===== config.mk =====
export PLATFORM = asap7
export DESIGN_NAME = cla_seq_adder
export DESIGN_NICKNAME = d
export VERILOG_FILES = /design/src/rtl/cla_pkg.sv /design/src/rtl/cla4.sv /design/src/rtl/cla_seq_adder.sv
export SDC_FILE = /design/constraint.sdc
export NUM_CORES = 1
export LEC_CHECK = 0
export BUFFER_PORTS_ARGS = -buffer_cell BUFx3_ASAP7_75t_R
export CORE_MARGIN = 0.75
export CORE_UTILIZATION = 57
export CORNER = TC
export DETAILED_ROUTE_END_ITERATION = 10
export HOLD_SLACK_MARGIN = 15.0
export MAX_ROUTING_LAYER = M5
export PLACE_DENSITY = 0.81
export SYNTH_ARGS = -nofsm -noshare
export SYNTH_HDL_FRONTEND = slang
export SYNTH_SLANG_ARGS = --single-unit

===== constraint.sdc =====
# times in ps, capacitances in fF
create_clock -name clk -period 290 [get_ports clk]
set_input_delay 0 -clock clk [delete_from_list [all_inputs] [get_ports clk]]
set_output_delay 0 -clock clk [all_outputs]
set_load 5 [all_outputs]

===== src/rtl/cla_pkg.sv =====
// Shared constants and types for the nibble-serial carry-lookahead adder.
// Holds the state encoding and the nibble counter width helper.
package cla_pkg;

  localparam int NIB_W = 4;

  localparam logic [1:0] IDLE = 2'd0;
  localparam logic [1:0] RUN  = 2'd1;
  localparam logic [1:0] DONE = 2'd2;

  typedef enum logic [1:0] {
    ST_IDLE = IDLE,
    ST_RUN  = RUN,
    ST_DONE = DONE
  } state_e;

  function automatic int cnt_w(input int nibs);
    return (nibs > 1) ? $clog2(nibs) : 1;
  endfunction

endpackage


===== src/rtl/cla4.sv =====
// Combinational 4-bit carry-lookahead adder slice.
// All carries come straight from generate/propagate terms.
module cla4 (
  input  logic [3:0] A_in,
  input  logic [3:0] B_in,
  input  logic       C_in,
  output logic [3:0] Sum_o,
  output logic       C_out
);

  logic [3:0] g;
  logic [3:0] p;
  logic [4:0] c;

  assign g = A_in & B_in;
  assign p = A_in ^ B_in;

  assign c[0] = C_in;
  assign c[1] = g[0]
              | (p[0] & C_in);
  assign c[2] = g[1]
              | (p[1] & g[0])
              | (p[1] & p[0] & C_in);
  assign c[3] = g[2]
              | (p[2] & g[1])
              | (p[2] & p[1] & g[0])
              | (p[2] & p[1] & p[0] & C_in);
  assign c[4] = g[3]
              | (p[3] & g[2])
              | (p[3] & p[2] & g[1])
              | (p[3] & p[2] & p[1] & g[0])
              | (p[3] & p[2] & p[1] & p[0] & C_in);

  assign Sum_o = p ^ c[3:0];
  assign C_out = c[4];

endmodule


===== src/rtl/cla_seq_adder.sv =====
// Multi-cycle add/subtract unit reusing one 4-bit CLA slice per nibble.
// Subtraction runs as A + ~B + ~C_in so one slice serves both operations.
module cla_seq_adder #(
  parameter int WIDTH = 16
) (
  input  logic             clk,
  input  logic             rst,
  input  logic             start_i,
  input  logic [WIDTH-1:0] A_in,
  input  logic [WIDTH-1:0] B_in,
  input  logic             C_in,
  input  logic             sub_i,
  output logic             ready_o,
  output logic             busy_o,
  output logic             done_o,
  output logic [WIDTH-1:0] Sum_o,
  output logic             C_out,
  output logic             ovf_o
);

  import cla_pkg::*;

  localparam int NIBS = WIDTH / NIB_W;
  localparam int CW   = cnt_w(NIBS);
  localparam logic [CW-1:0] LAST = CW'(NIBS - 1);

  state_e state_q, state_d;
  logic [CW-1:0]    cnt_q, cnt_d;
  logic [WIDTH-1:0] a_q, a_d;
  logic [WIDTH-1:0] b_q, b_d;
  logic             cy_q, cy_d;
  logic             sub_q, sub_d;
  logic [WIDTH-1:0] res_q, res_d;
  logic             a_msb_q, a_msb_d;
  logic             b_msb_q, b_msb_d;
  logic [WIDTH-1:0] sum_q, sum_d;
  logic             cout_q, cout_d;
  logic             ovf_q, ovf_d;
  logic             done_q, done_d;

  logic [WIDTH-1:0] b_sel;
  logic [NIB_W-1:0] s_nib;
  logic             c_nib;

  assign b_sel = sub_i ? ~B_in : B_in;

  cla4 u_cla4 (
    .A_in  (a_q[NIB_W-1:0]),
    .B_in  (b_q[NIB_W-1:0]),
    .C_in  (cy_q),
    .Sum_o (s_nib),
    .C_out (c_nib)
  );

  always_comb begin
    state_d = state_q;
    cnt_d   = cnt_q;
    a_d     = a_q;
    b_d     = b_q;
    cy_d    = cy_q;
    sub_d   = sub_q;
    res_d   = res_q;
    a_msb_d = a_msb_q;
    b_msb_d = b_msb_q;
    sum_d   = sum_q;
    cout_d  = cout_q;
    ovf_d   = ovf_q;
    done_d  = 1'b0;
    unique case (state_q)
      ST_IDLE: begin
        if (start_i) begin
          a_d     = A_in;
          b_d     = b_sel;
          cy_d    = sub_i ? ~C_in : C_in;
          sub_d   = sub_i;
          cnt_d   = '0;
          a_msb_d = A_in[WIDTH-1];
          b_msb_d = b_sel[WIDTH-1];
          state_d = ST_RUN;
        end
      end
      ST_RUN: begin
        res_d = WIDTH'({s_nib, res_q} >> NIB_W);
        a_d   = a_q >> NIB_W;
        b_d   = b_q >> NIB_W;
        cy_d  = c_nib;
        cnt_d = cnt_q + 1'b1;
        // last nibble lands straight in the output regs
        if (cnt_q == LAST) begin
          sum_d   = res_d;
          cout_d  = c_nib;
          ovf_d   = (a_msb_q == b_msb_q)
                 && (s_nib[NIB_W-1] != a_msb_q);
          done_d  = 1'b1;
          state_d = ST_DONE;
        end
      end
      ST_DONE: state_d = ST_IDLE;
      default: state_d = ST_IDLE;
    endcase
  end

  always_ff @(posedge clk) begin
    if (rst) begin
      state_q <= ST_IDLE;
      cnt_q   <= '0;
      a_q     <= '0;
      b_q     <= '0;
      cy_q    <= 1'b0;
      sub_q   <= 1'b0;
      res_q   <= '0;
      a_msb_q <= 1'b0;
      b_msb_q <= 1'b0;
      sum_q   <= '0;
      cout_q  <= 1'b0;
      ovf_q   <= 1'b0;
      done_q  <= 1'b0;
    end else begin
      state_q <= state_d;
      cnt_q   <= cnt_d;
      a_q     <= a_d;
      b_q     <= b_d;
      cy_q    <= cy_d;
      sub_q   <= sub_d;
      res_q   <= res_d;
      a_msb_q <= a_msb_d;
      b_msb_q <= b_msb_d;
      sum_q   <= sum_d;
      cout_q  <= cout_d;
      ovf_q   <= ovf_d;
      done_q  <= done_d;
    end
  end

  assign ready_o = (state_q == ST_IDLE);
  assign busy_o  = (state_q == ST_RUN) & ~sub_q | (state_q == ST_RUN) & sub_q;
  assign done_o  = done_q;
  assign Sum_o   = sum_q;
  assign C_out   = cout_q;
  assign ovf_o   = ovf_q;

endmodule


# == Word-level counts from Yosys, hierarchy flattened ==
# Index checks and enable logic that the tools add are counted.
# totals
register_bits,75
latch_bits,0
mem_bits_rw,0
mem_bits_ro,0
in_bits,37
output_inout_bits,21
n_memories,0
# op_classes
add_sub_neg,1
n_mul,0
div,0
order_cmp,0
eq_ne,6
shifts,0
mux,14
n_bitwise,36
reduce_logical,8
# ops
cell,count
16-bit case mux with 2 select lines,2
16-bit 2-to-1 mux,3
1-bit bitwise AND,18
16-bit NOT,1
1-bit bitwise OR,11
2-bit case mux with 2 select lines,2
2-bit AND reduction,4
4-bit bitwise XOR,2
2-bit 2-to-1 mux,3
4-bit bitwise AND,1
"2-bit != test, second input constant",2
1-bit 2-to-1 mux,3
1-bit NOT,3
"2-bit by 1-bit adder with 2-bit output, second input constant",1
"2-bit by 1-bit equality test with 1-bit output, second input constant",1
"2-bit equality test, second input constant",1
2-bit logical NOT,1
1-bit case mux with 2 select lines,1
2-bit nonzero test,1
2-bit OR reduction,1
1-bit equality test,1
1-bit logical AND,1
1-bit != test,1

# == Depth between registers and ports, before layout ==
# Gate-level depths: netlist of run 1.
# logic_depth
word_depth,8
ltp_mapped,7

# == Modules after synthesis ==
# A second synthesis of run 1 with hierarchy kept.
# hier_totals
hier_cells,321
hier_area_um2,47.137
# by_module_without_submodules
module,n_inst,cells_per_inst,area_per_inst_um2,seq_area_each_um2
cla_seq_adder,1,308,45.504,20.412
cla4,1,13,1.633,0.000

# == Worst setup path after synthesis of run 1 ==
# No wires, ideal clock.
# synth_timing
kind,register to register
start,reg b_q[0]
end,"reg sum_q[15], in the netlist Sum_o[15]"
setup_time_ps,20.2
t_arrival_ps,249.7
slack_ps,20.1
path_stages_with_launch,8
synth_period_minus_slack_ps,269.9
path_cell_list,DFFHQNx1 INVx1 FAx1 MAJx2 MAJx2 XNOR2x2 NAND2x1 OA211x2
# synth_between
elab_chain_cells,5
word_cells_on_any_way,8
cone_classes,bitwise (8)
# synth_lines
item,line,rtl
start: declaration,cla_seq_adder.sv:30,"logic [WIDTH-1:0] b_q, b_d;"
start signal: assignment,cla_seq_adder.sv:108,b_q <= '0;
start signal: assignment,cla_seq_adder.sv:122,b_q <= b_d;
4-bit bitwise AND / 4-bit bitwise XOR (equally long branches),"cla4.sv:15, cla4.sv:16",
1-bit bitwise AND (on tied branches),"cla4.sv:26, cla4.sv:27",
1-bit bitwise OR / 1-bit bitwise AND (equally long branches),"cla4.sv:26, cla4.sv:27",
1-bit bitwise OR (*),cla4.sv:27,| (p[2] & p[1] & p[0] & C_in);
4-bit bitwise XOR (*),cla4.sv:34,assign Sum_o = p ^ c[3:0];
end signal: assignment,cla_seq_adder.sv:128,sum_q <= sum_d;
end: declaration,cla_seq_adder.sv:36,"logic [WIDTH-1:0] sum_q, sum_d;"
# Mark *: on every way between the ends. The rest lies on a longest branch, timed or not.
# A chain may end at the register's enable or synchronous reset.

# == Final worst setup path of run 1 ==
# layout_timing
start,reg cy_q
end,"reg sum_q[15], in the netlist Sum_o[15]"
# layout_between
elab_chain_cells,3
# layout_lines
item,line,rtl
start: declaration,cla_seq_adder.sv:31,"logic cy_q, cy_d;"
start signal: assignment,cla_seq_adder.sv:123,cy_q <= cy_d;
1-bit bitwise AND,cla4.sv:27,
1-bit bitwise OR,cla4.sv:27,
4-bit bitwise XOR,cla4.sv:34,
# Every way passes these cells.

==> results of run 1 <==
-- registers in the layout, indices dropped and copies added, names as in the netlist --
signal / count
cnt_q: 2
done_o: 1
res_q: 12
C_out: 1
ovf_o: 1
a_q: 16
b_q: 16
b_msb_q: 1
state_q: 2
cy_q: 1
Sum_o: 16
a_msb_q: 1
-- Yosys cell counts --
library cell / count / area share
DFFHQNx1: 70 / 0.43
INVx1: 47 / 0.043
OA211x2: 36 / 0.089
NAND2x1: 28 / 0.052
XNOR2x2: 20 / 0.068
AO221x1: 19 / 0.058
BUFx2: 16 / 0.025
AOI21x1: 13 / 0.032
OA21x2: 12 / 0.026
AO21x1: 11 / 0.020
AND2x2: 10 / 0.018
BUFx3: 8 / 0.015
AOI211x1: 7 / 0.026
MAJx2: 6 / 0.017
NOR2x1: 6 / 0.011
OR3x1: 5 / 0.0092
AND3x1: 3 / 0.0055
AO32x1: 3 / 0.0074
OAI22x1: 3 / 0.0092
FAx1: 2 / 0.0086
INVx2: 2 / 0.0025
OAI21x1: 2 / 0.0049
OR4x1: 2 / 0.0043
BUFx12f: 1 / 0.0055
NAND2x2: 1 / 0.0031
OR2x2: 1 / 0.0018
OR2x6: 1 / 0.0037
XOR2x2: 1 / 0.0034
-- stage by stage --
stage / hold WS [ps] / instances / utilization
floorplan: 10.84 / 336 / -
global placement: 25.83 / 442 / 0.6537
detailed placement: 26.03 / 442 / 0.6537
CTS: -16.59 / 559 / 0.7707
global route: 15.55 / 578 / 0.7884
finish: 18.33 / 578 / 0.7884
-- repair_timing --
action	CTS	global route
hold buffers	101	19
resized for setup	0	2
endpoints found under the setup margin	0	2
endpoints found under the hold margin	40	18
-- cell usage in the layout, fill, tap and decap left out, types with 10 or more instances in the layout --
cell      count
AO21x1       11
DFFHQNx1     70
NAND2x1      28
INVx1        47
AOI21x1      13
XNOR2x2      20
AO221x1      19
AND2x2       10
BUFx3        64
OA21x2       12
BUFx2       130
OA211x2      36
-- cell type report --
class                      count  share of cell area
multi-input combinational    192              0.3555
sequential                    70              0.3203
timing repair buffer         185              0.2270
inverter                      49             0.03409
clock buffer                  14             0.03020
tap                           66             0.03020
clock inverter                 2            0.002745
-- worst reg2reg max path, stage by stage (launching register included) --
cell and delay (ps):
DFFHQNx1 68, INVx1 18, FAx1 41, MAJx2 36, MAJx2 25, XNOR2x2 42, NAND2x1 12, OA211x2 29
-- cells by family (layout without fill, tap and decap cells) --
group / after synthesis / after routing / synth area share
simple gates: 57 / 57 / 0.1090
compound gates: 106 / 106 / 0.2728
fa+ha+maj: 8 / 8 / 0.02525
flops: 70 / 70 / 0.4310
xor+xnor: 21 / 21 / 0.07112
buf+inv: 74 / 250 / 0.09083
-- layer usage --
layer	GRT usage	share of wire	up-vias
M6	-	0	0
M4	0.02543	0.084	43
M3	0.2547	0.55	277
M1	-	-	1490
M2	0.2324	0.32	2034
M5	0.04272	0.038	0
M7	-	0	-
-- path summary, 6_finish.rpt --
kind              slack, ps  cells past startpoint        end  startpoint
setup / recovery          6                      7  Sum_o[15]        cy_q
hold / removal           18                      6    a_q[11]    A_in[11]
setup reg to reg          6                      7  Sum_o[15]        cy_q
hold reg to reg          51                      1     b_q[5]      b_q[5]
-- power groups by stage --
| stage | clock (mW) | sequential [mW] | combinational (mW) |
|---|---|---|---|
| detailed placement | 0 | 0.331 | 0.110 |
| global route | 0.245 | 0.320 | 0.154 |
| global placement | 0 | 0.330 | 0.109 |
| finish | 0.237 | 0.319 | 0.149 |
| floorplan | 0 | 0.329 | 0.0909 |
| CTS | 0.233 | 0.318 | 0.138 |
==> summary.md, run 1 <==
| Metric | Value |
|---|---|
| Final setup margin | `slightly above 6 ps` |
| Pwr/cell area | `between 10,000 and 15,000 nW/um^2` |
| Htree depth | `3` |
| Largest net degree at the start of global routing | `27` |
| Die X | `approximately 11 um` |
| CP peak stage delay | `around 68 ps` |
| Design Power | `between 0.7 and 0.8 mW` |
| Sw power | `about 0.19 mW` |
| WL M4 | `between 90 and 100 um` |
| Worst Path Arrival | `335 ps` |
| Post-Syn Instances | `roughly 340` |
| Die Area | `approximately 110 um^2` |
| Vias in the first global route | `around 3,600` |
| Register area | `20.41 um^2` |
| Worst Clk Skew | `around 7.2 ps` |
| Fin crit share | `0.9789` |
| Post-Route WL | `~1.1 mm` |
| Post-synthesis sequential area ratio | `0.4310` |
| Worst-Skew Late Latency | `about 66 ps` |
| DRC violations left | `0` |
| Gr usage total | `0.1494` |
| Synthesized cell area | `approximately 47 um^2` |
| Switching part of the total | `0.2672` |
| FP Rows | `33` |
| Pre-CTS setup slack | `roughly 14 ps` |
| Max capacitance violation total | `0` |
| Crit Path Class | `flop to flop` |
| Multi-input gate area | `approximately 23 um^2` |
| Critical path launch point type | `flop` |
| Setup TNS | `0 ps` |
| CP Buf/Inv Count | `1` |
| Final slew viol count | `0` |
| Combinational Power Share | `0.212` |
| Via-per-instance ratio | `6.651` |
| CTS Buf Count | `9` |
| Ratio of cells with drive above 1 in the final layout | `0.5703` |
| Crit path time final | `~280 ps` |
| TritonCTS clock tree | `built` |
| Max rail drop VDD | `around 3.8 mV` |
| Relative slew margins | `0.6594` |
| Yosys cell types | `28` |
| Critical path peak fanout | `4` |
| Setup crit end kind | `flop` |
| CP most frequent cell | `MAJx2` |
| Port bufs | `57` |
| Syn Nets | `roughly 380` |
| GP Congestion | `0.5868` |
| Syn_area_per_cell | `around 0.14 um^2` |
| Antenna cell count | `0` |
| Detail Placement HPWL | `roughly 530 um` |
| Synth-to-Final Area Change | `34.57%` |
| Initial core utilization | `0.5859` |
| Leakage | `around 57 nW` |
| Routed M2 length | `between 300 and 400 um` |
| HP Class | `input pin to flop` |
| Setup Viol. Count Final | `0` |
| ANT nets after route | `0` |
| Clock sinks | `70` |
| Wirelength per Cell | `1.882 um` |
| Clk pwr share | `0.336` |
| Slowest-stage cell, CP | `DFFHQNx1` |
| Final Cell Area | `roughly 64 um^2` |
| Clk buf depth | `2` |
| Max Freq | `between 3 and 4 GHz` |
| #FFs+latches synth | `70` |
| Worst-path clk slew | `41 ps` |
| Drt first pass iters | `4` |
| Internal power | `0.5165 mW` |
| Dpl cell area | `around 53 um^2` |
| Grt total ovfl | `0` |
| Status | `completed` |
| Root Buffer | `BUFx2` |
| Yosys Warn Count | `1` |
| # Post-CTS Setup Buffers | `0` |
| IO Count | `a little under 60` |
| Routed via count | `a little under 4,000` |
| Crit path cell chain | `INVx1 > FAx1 > MAJx2 > MAJx2 > XNOR2x2 > NAND2x1 > OA211x2` |
| Nets | `approximately 550` |
| First-pass GRT wire length | `1.628 mm` |
| Worst Path Required | `~340 ps` |
| Largest delay share family, worst path | `adder cells` |
| Seq pwr share | `0.452` |
| Chip height | `roughly 11 um` |
| Core area | `slightly above 80 um^2` |
| Slew of the pin with the lowest slew margin | `~110 ps` |
| Starting DRT DRC Count | `a little over 100` |
| WL M3 | `~600 um` |
| # fillers | `340` |
| Endpoints failing hold | `0` |
Note: power is estimated with default switching activity, not from simulation.
==> run 2: changes to the inputs <==
CELL_PAD_IN_SITES_DETAIL_PLACEMENT = 0   (was unset)
CELL_PAD_IN_SITES_GLOBAL_PLACEMENT = 1   (was unset)
CORE_UTILIZATION = 45   (was 57)
PLACE_DENSITY = 0.8   (was 0.81)
==> run 2 against run 1 <==
Design area rose by 1.0%. Die area rose by 23%. Worst setup slack better by 6.1 ps. Critical endpoint is now a_q[15].
==> summary.md, run 2 (synthesis results as in run 1) <==
| Metric | Value |
|---|---|
| Worst Clk Skew | `between 6 and 7 ps` |
| # fillers | `approximately 500` |
| Unrepaired setup endpoints after global routing | `false` |
| Port bufs | `57` |
| Nets | `551` |
| Leakage | `57.41 nW` |
| Relative slew margins | `0.5923` |
| Htree depth | `3` |
| Setup Viol. Count Final | `0` |
| Placed cells | `~450` |
| Initial core utilization | `0.4645` |
| WHS Path Cells | `4` |
| Pre-CTS setup slack | `around 18 ps` |
| Post-Route WL | `910 um` |
| Root Buffer | `BUFx2` |
| Setup crit end kind | `flop` |
| Final setup margin | `12.21 ps` |
| Max capacitance violation total | `0` |
| Via-per-instance ratio | `6.132` |
| Antenna cell count | `0` |
| Routed via count | `~3,600` |
| First-pass GRT wire length | `about 1.4 mm` |
| Layout Cells excl Fill | `between 500 and 600` |
| Crit path time final | `approximately 280 ps` |
| Worst Setup SP | `state_q[1]` |
| Endpoints failing hold | `0` |
| DRC violations left | `0` |
| M4 Use GR | `0.01989` |
| Critical path peak fanout | `17` |
| Wirelength per Cell | `between 1.5 and 2 um` |
| GR peak layer | `M2` |
| Crit Path Class | `flop to flop` |
| Commonest non-fill, non-tap cell in the layout | `BUFx2` |
| Slew of the pin with the lowest slew margin | `between 100 and 150 ps` |
| TritonCTS clock tree | `built` |
| Max rail drop VDD | `4.699 mV` |
| Min-Delay Startpoint | `start_i` |
| Chip height | `11.76 um` |
| GP Congestion | `between 0.5 and 0.6` |
| Critical path launch point type | `flop` |
| Detail Placement HPWL | `~550 um` |
| M2 usage | `0.1718` |
| Largest net degree at the start of global routing | `34` |
| Worst Path Required | `342 ps` |
| Grt total ovfl | `0` |
| Clk buf depth | `2` |
| Final slew viol count | `0` |
| IO Count | `58` |
| Gr usage total | `0.1049` |
| Die Area | `roughly 140 um^2` |
| Commonest cells after routing, fill and taps aside | `133 x BUFx2, 70 x DFFHQNx1, 66 x BUFx3, 47 x INVx1, 36 x OA211x2` |
| Worst-Skew Late Latency | `~65 ps` |
| # Post-CTS Setup Buffers | `0` |
| Clock sinks | `70` |
| Dpl cell area | `53.25 um^2` |
| Fin crit share | `0.9579` |
| Core area | `around 100 um^2` |
| Vias in the first global route | `about 3,500` |
| Worst-path clk slew | `37 ps` |
| Ratio of cells with drive above 1 in the final layout | `0.5725` |
| Worst Path Arrival | `between 300 and 400 ps` |
| ANT nets after route | `0` |
| Die X | `11.76 um` |
| Starting DRT DRC Count | `between 100 and 150` |
| FP Rows | `37` |
| Synth-to-Final Area Change | `35.93%` |
| HP Class | `input pin to flop` |
| Drt first pass iters | `6` |
| Status | `completed` |
| Crit Reg-Reg Startpoint | `state_q[1]` |
| CTS Buf Count | `9` |
| Max Freq | `3.600 GHz` |
| Setup TNS | `0 ps` |
| M3 usage | `0.1661` |
| Pwr/cell area | `around 11,000 nW/um^2` |
| FF-to-FF path depth | `6` |
| Final Cell Area | `between 60 and 70 um^2` |
## run 2: stage by stage
step	total power [mW]	util	hold WS, ps
after floorplan	0.4203	-	10.84
after global placement	0.4412	0.5222	25.91
after detailed placement	0.4421	0.5222	26.06
after CTS	0.6903	0.6150	-19.79
after global routing	0.7154	0.6313	15.22
final	0.6961	0.6313	18.65
## run 2: path summary, 6_finish.rpt
kind         slack (ps)         end
max reg2reg          12     a_q[15]
max                  12     a_q[15]
min reg2reg          51      b_q[9]
min                  19  state_q[0]
## run 2: timing repair
action	in CTS	in global routing
endpoints found under the setup margin	0	3
resized for setup	0	3
endpoints found under the hold margin	39	16
hold buffers	101	22
## run 2: layout make-up
cell class | instances | area, um^2 | area share
multi-input cells | 192 | 22.64 | 0.3518
flip-flops and latches | 70 | 20.41 | 0.3171
repair buffers | 190 | 14.89 | 0.2313
well taps | 74 | 2.158 | 0.03352
inverters | 49 | 2.172 | 0.03375
clock inverters | 2 | 0.1750 | 0.002718
clock buffers | 14 | 1.925 | 0.02990
## run 2: per-layer routing
layer | vias up | wire length, um
M6 | 0 | 0
M7 | - | 0
M5 | 0 | 43
M3 | 165 | 468
M1 | 1499 | -
M2 | 1915 | 345
M4 | 45 | 53
## run 2: critical path, stage by stage (launching register included)
cell	delay [ps]
DFFHQNx1	86
AND3x1	85
NAND2x1	17
BUFx2	25
OA21x2	18
NOR2x1	10
BUFx2	20
## run 2: report_power, final
group          switching, mW  leakage, nW  internal [mW]
sequential            0.0127         15.7          0.306
clock                  0.105         2.76          0.127
combinational         0.0609         39.0         0.0853
==> run 3: changes to the inputs <==
==> constraint.sdc (replaced) <==
# times in ps, capacitances in fF
create_clock -name clk -period 290 [get_ports clk]
set_input_delay 29 -clock clk [delete_from_list [all_inputs] [get_ports clk]]
set_output_delay 29 -clock clk [all_outputs]
set_load 5 [all_outputs]
==> run 3 against run 2 <==
Sequential share of layout area rose by 3.2 points. Fmax rose by 0.63%. Clock skew fell by 0.37 ps. First-iteration DRC count fell by 11%. Total power fell by 13%. Core utilization fell by 5.8 points. Count of clock-buffer cells in the layout fell by 2. Critical endpoint is now busy_o.
==> summary.md, run 3 (synthesis results as in run 1) <==
| Metric | Value |
|---|---|
| Clk buf depth | `2` |
| IO Count | `58` |
| Final slew viol count | `0` |
| Antenna cell count | `0` |
| Commonest cells after routing, fill and taps aside | `70 x DFFHQNx1, 66 x BUFx3, 61 x BUFx2, 47 x INVx1, 36 x OA211x2` |
| Max capacitance violation total | `0` |
| Worst Path Required | `261 ps` |
| Root Buffer | `BUFx2` |
| # fillers | `between 500 and 600` |
| Drt first pass iters | `4` |
| Relative slew margins | `0.5948` |
| Slew of the pin with the lowest slew margin | `~130 ps` |
| Routed M2 length | `340 um` |
| DRC violations left | `0` |
| Status | `completed` |
| Routed via count | `about 3,200` |
| Detail Placement HPWL | `553 um` |
| Htree depth | `3` |
| Die X | `around 12 um` |
| Vias in the first global route | `roughly 3,100` |
| First-pass GRT wire length | `between 1 and 1.5 mm` |
| Synth-to-Final Area Change | `23.40%` |
| Starting DRT DRC Count | `a little over 100` |
| Clock sinks | `70` |
| Worst-path clk slew | `38 ps` |
| Leakage | `roughly 50 nW` |
| Nets | `approximately 480` |
| Setup crit end kind | `primary output` |
| Initial core utilization | `0.4645` |
| Grt total ovfl | `0` |
| Unrepaired setup endpoints after global routing | `false` |
| Ratio of cells with drive above 1 in the final layout | `0.5034` |
| Crit path time final | `276.1 ps` |
| Commonest non-fill, non-tap cell in the layout | `DFFHQNx1` |
| Wirelength per Cell | `between 1.5 and 2 um` |
| Largest net degree at the start of global routing | `34` |
| WL M4 | `36 um` |
| Die Area | `approximately 140 um^2` |
| FP Rows | `37` |
| Critical path launch point type | `flop` |
| Post-Route WL | `just under 800 um` |
| Setup Viol. Count Final | `0` |
| Max Freq | `roughly 3.6 GHz` |
| Port bufs | `57` |
| Worst Path Arrival | `approximately 250 ps` |
| Chip height | `between 10 and 15 um` |
| TritonCTS clock tree | `built` |
| Endpoints failing hold | `0` |
| HP Class | `input pin to flop` |
| Pwr/cell area | `around 10,000 nW/um^2` |
| Via-per-instance ratio | `6.191` |
| Fin crit share | `0.9519` |
| WL M3 | `~380 um` |
| Crit Path Class | `flop to primary output` |
| Worst Clk Skew | `6.113 ps` |
| Max rail drop VDD | `approximately 3.8 mV` |
| Design Power | `roughly 0.61 mW` |
| Core area | `102.0 um^2` |
| Critical path peak fanout | `23` |
| Setup TNS | `0 ps` |
| ANT nets after route | `0` |
| Gr usage total | `0.09496` |
| Worst-Skew Late Latency | `around 64 ps` |
| CTS Buf Count | `9` |
| GP Congestion | `just under 0.6` |
## run 3: cell count changes in the layout (fill, tap and decap cells not counted), sizes merged
cell,change
BUF,-74
INV,+2
## run 3: where the power goes
group          switching, mW  leakage [nW]  internal [mW]
registers             0.0127          15.7          0.306
logic                 0.0546          33.6         0.0691
clock network          0.104          1.53         0.0622
total                  0.172          50.8          0.437
## run 3: path summary, 6_finish.rpt
path,startpoint,end,slack (ps),cells after the start
max,state_q[0],busy_o,14,4
min,B_in[13],b_q[13],20,5
max reg2reg,b_q[0],Sum_o[15],18,7
min reg2reg,b_q[9],b_q[9],50,1
## run 3: per-layer routing
metal	up-vias	GRT usage	part of all wire
M1	1355	-	-
M2	1708	0.1654	0.43
M3	111	0.1403	0.48
M4	39	0.02077	0.046
M5	0	0.03124	0.043
M6	0	-	0
M7	-	-	0
## run 3: layout make-up
cell class | count | area, um^2 | area share
clock buffers | 12 | 1.050 | 0.01796
clock inverters | 4 | 0.3499 | 0.005988
inverters | 49 | 2.187 | 0.03743
multi-input cells | 192 | 22.64 | 0.3875
flip-flops and latches | 70 | 20.41 | 0.3493
well taps | 74 | 2.158 | 0.03693
repair buffers | 118 | 9.637 | 0.1649
## run 3: stage by stage
| stage | worst slack, ps | area [um^2] | util | instances | hold WS, ps |
|---|---|---|---|---|---|
| final | 13.94 | 58.44 | 0.5731 | 519 | 19.75 |
| after CTS | 4.612 | 58.28 | 0.5716 | 517 | 17.93 |
| after global routing | 1.939 | 58.44 | 0.5731 | 519 | 15.31 |
| after detailed placement | 17.34 | 53.30 | 0.5228 | 452 | 52.39 |
| after floorplan | 20.09 | 47.36 | - | 336 | 39.84 |
| after global placement | 20.82 | 53.30 | 0.5228 | 452 | 51.77 |
## run 3: timing repair
item	CTS	global route
hold buffers	49	2
gates resized for setup	0	1
setup endpoints to repair	0	1
hold endpoints to repair	33	2
setup buffers	0	0
## run 3: critical path: stages (launching register included)
cell,delay (ps)
DFFHQNx1,73
INVx2,22
NAND2x2,20
INVx3,24
BUFx3,36
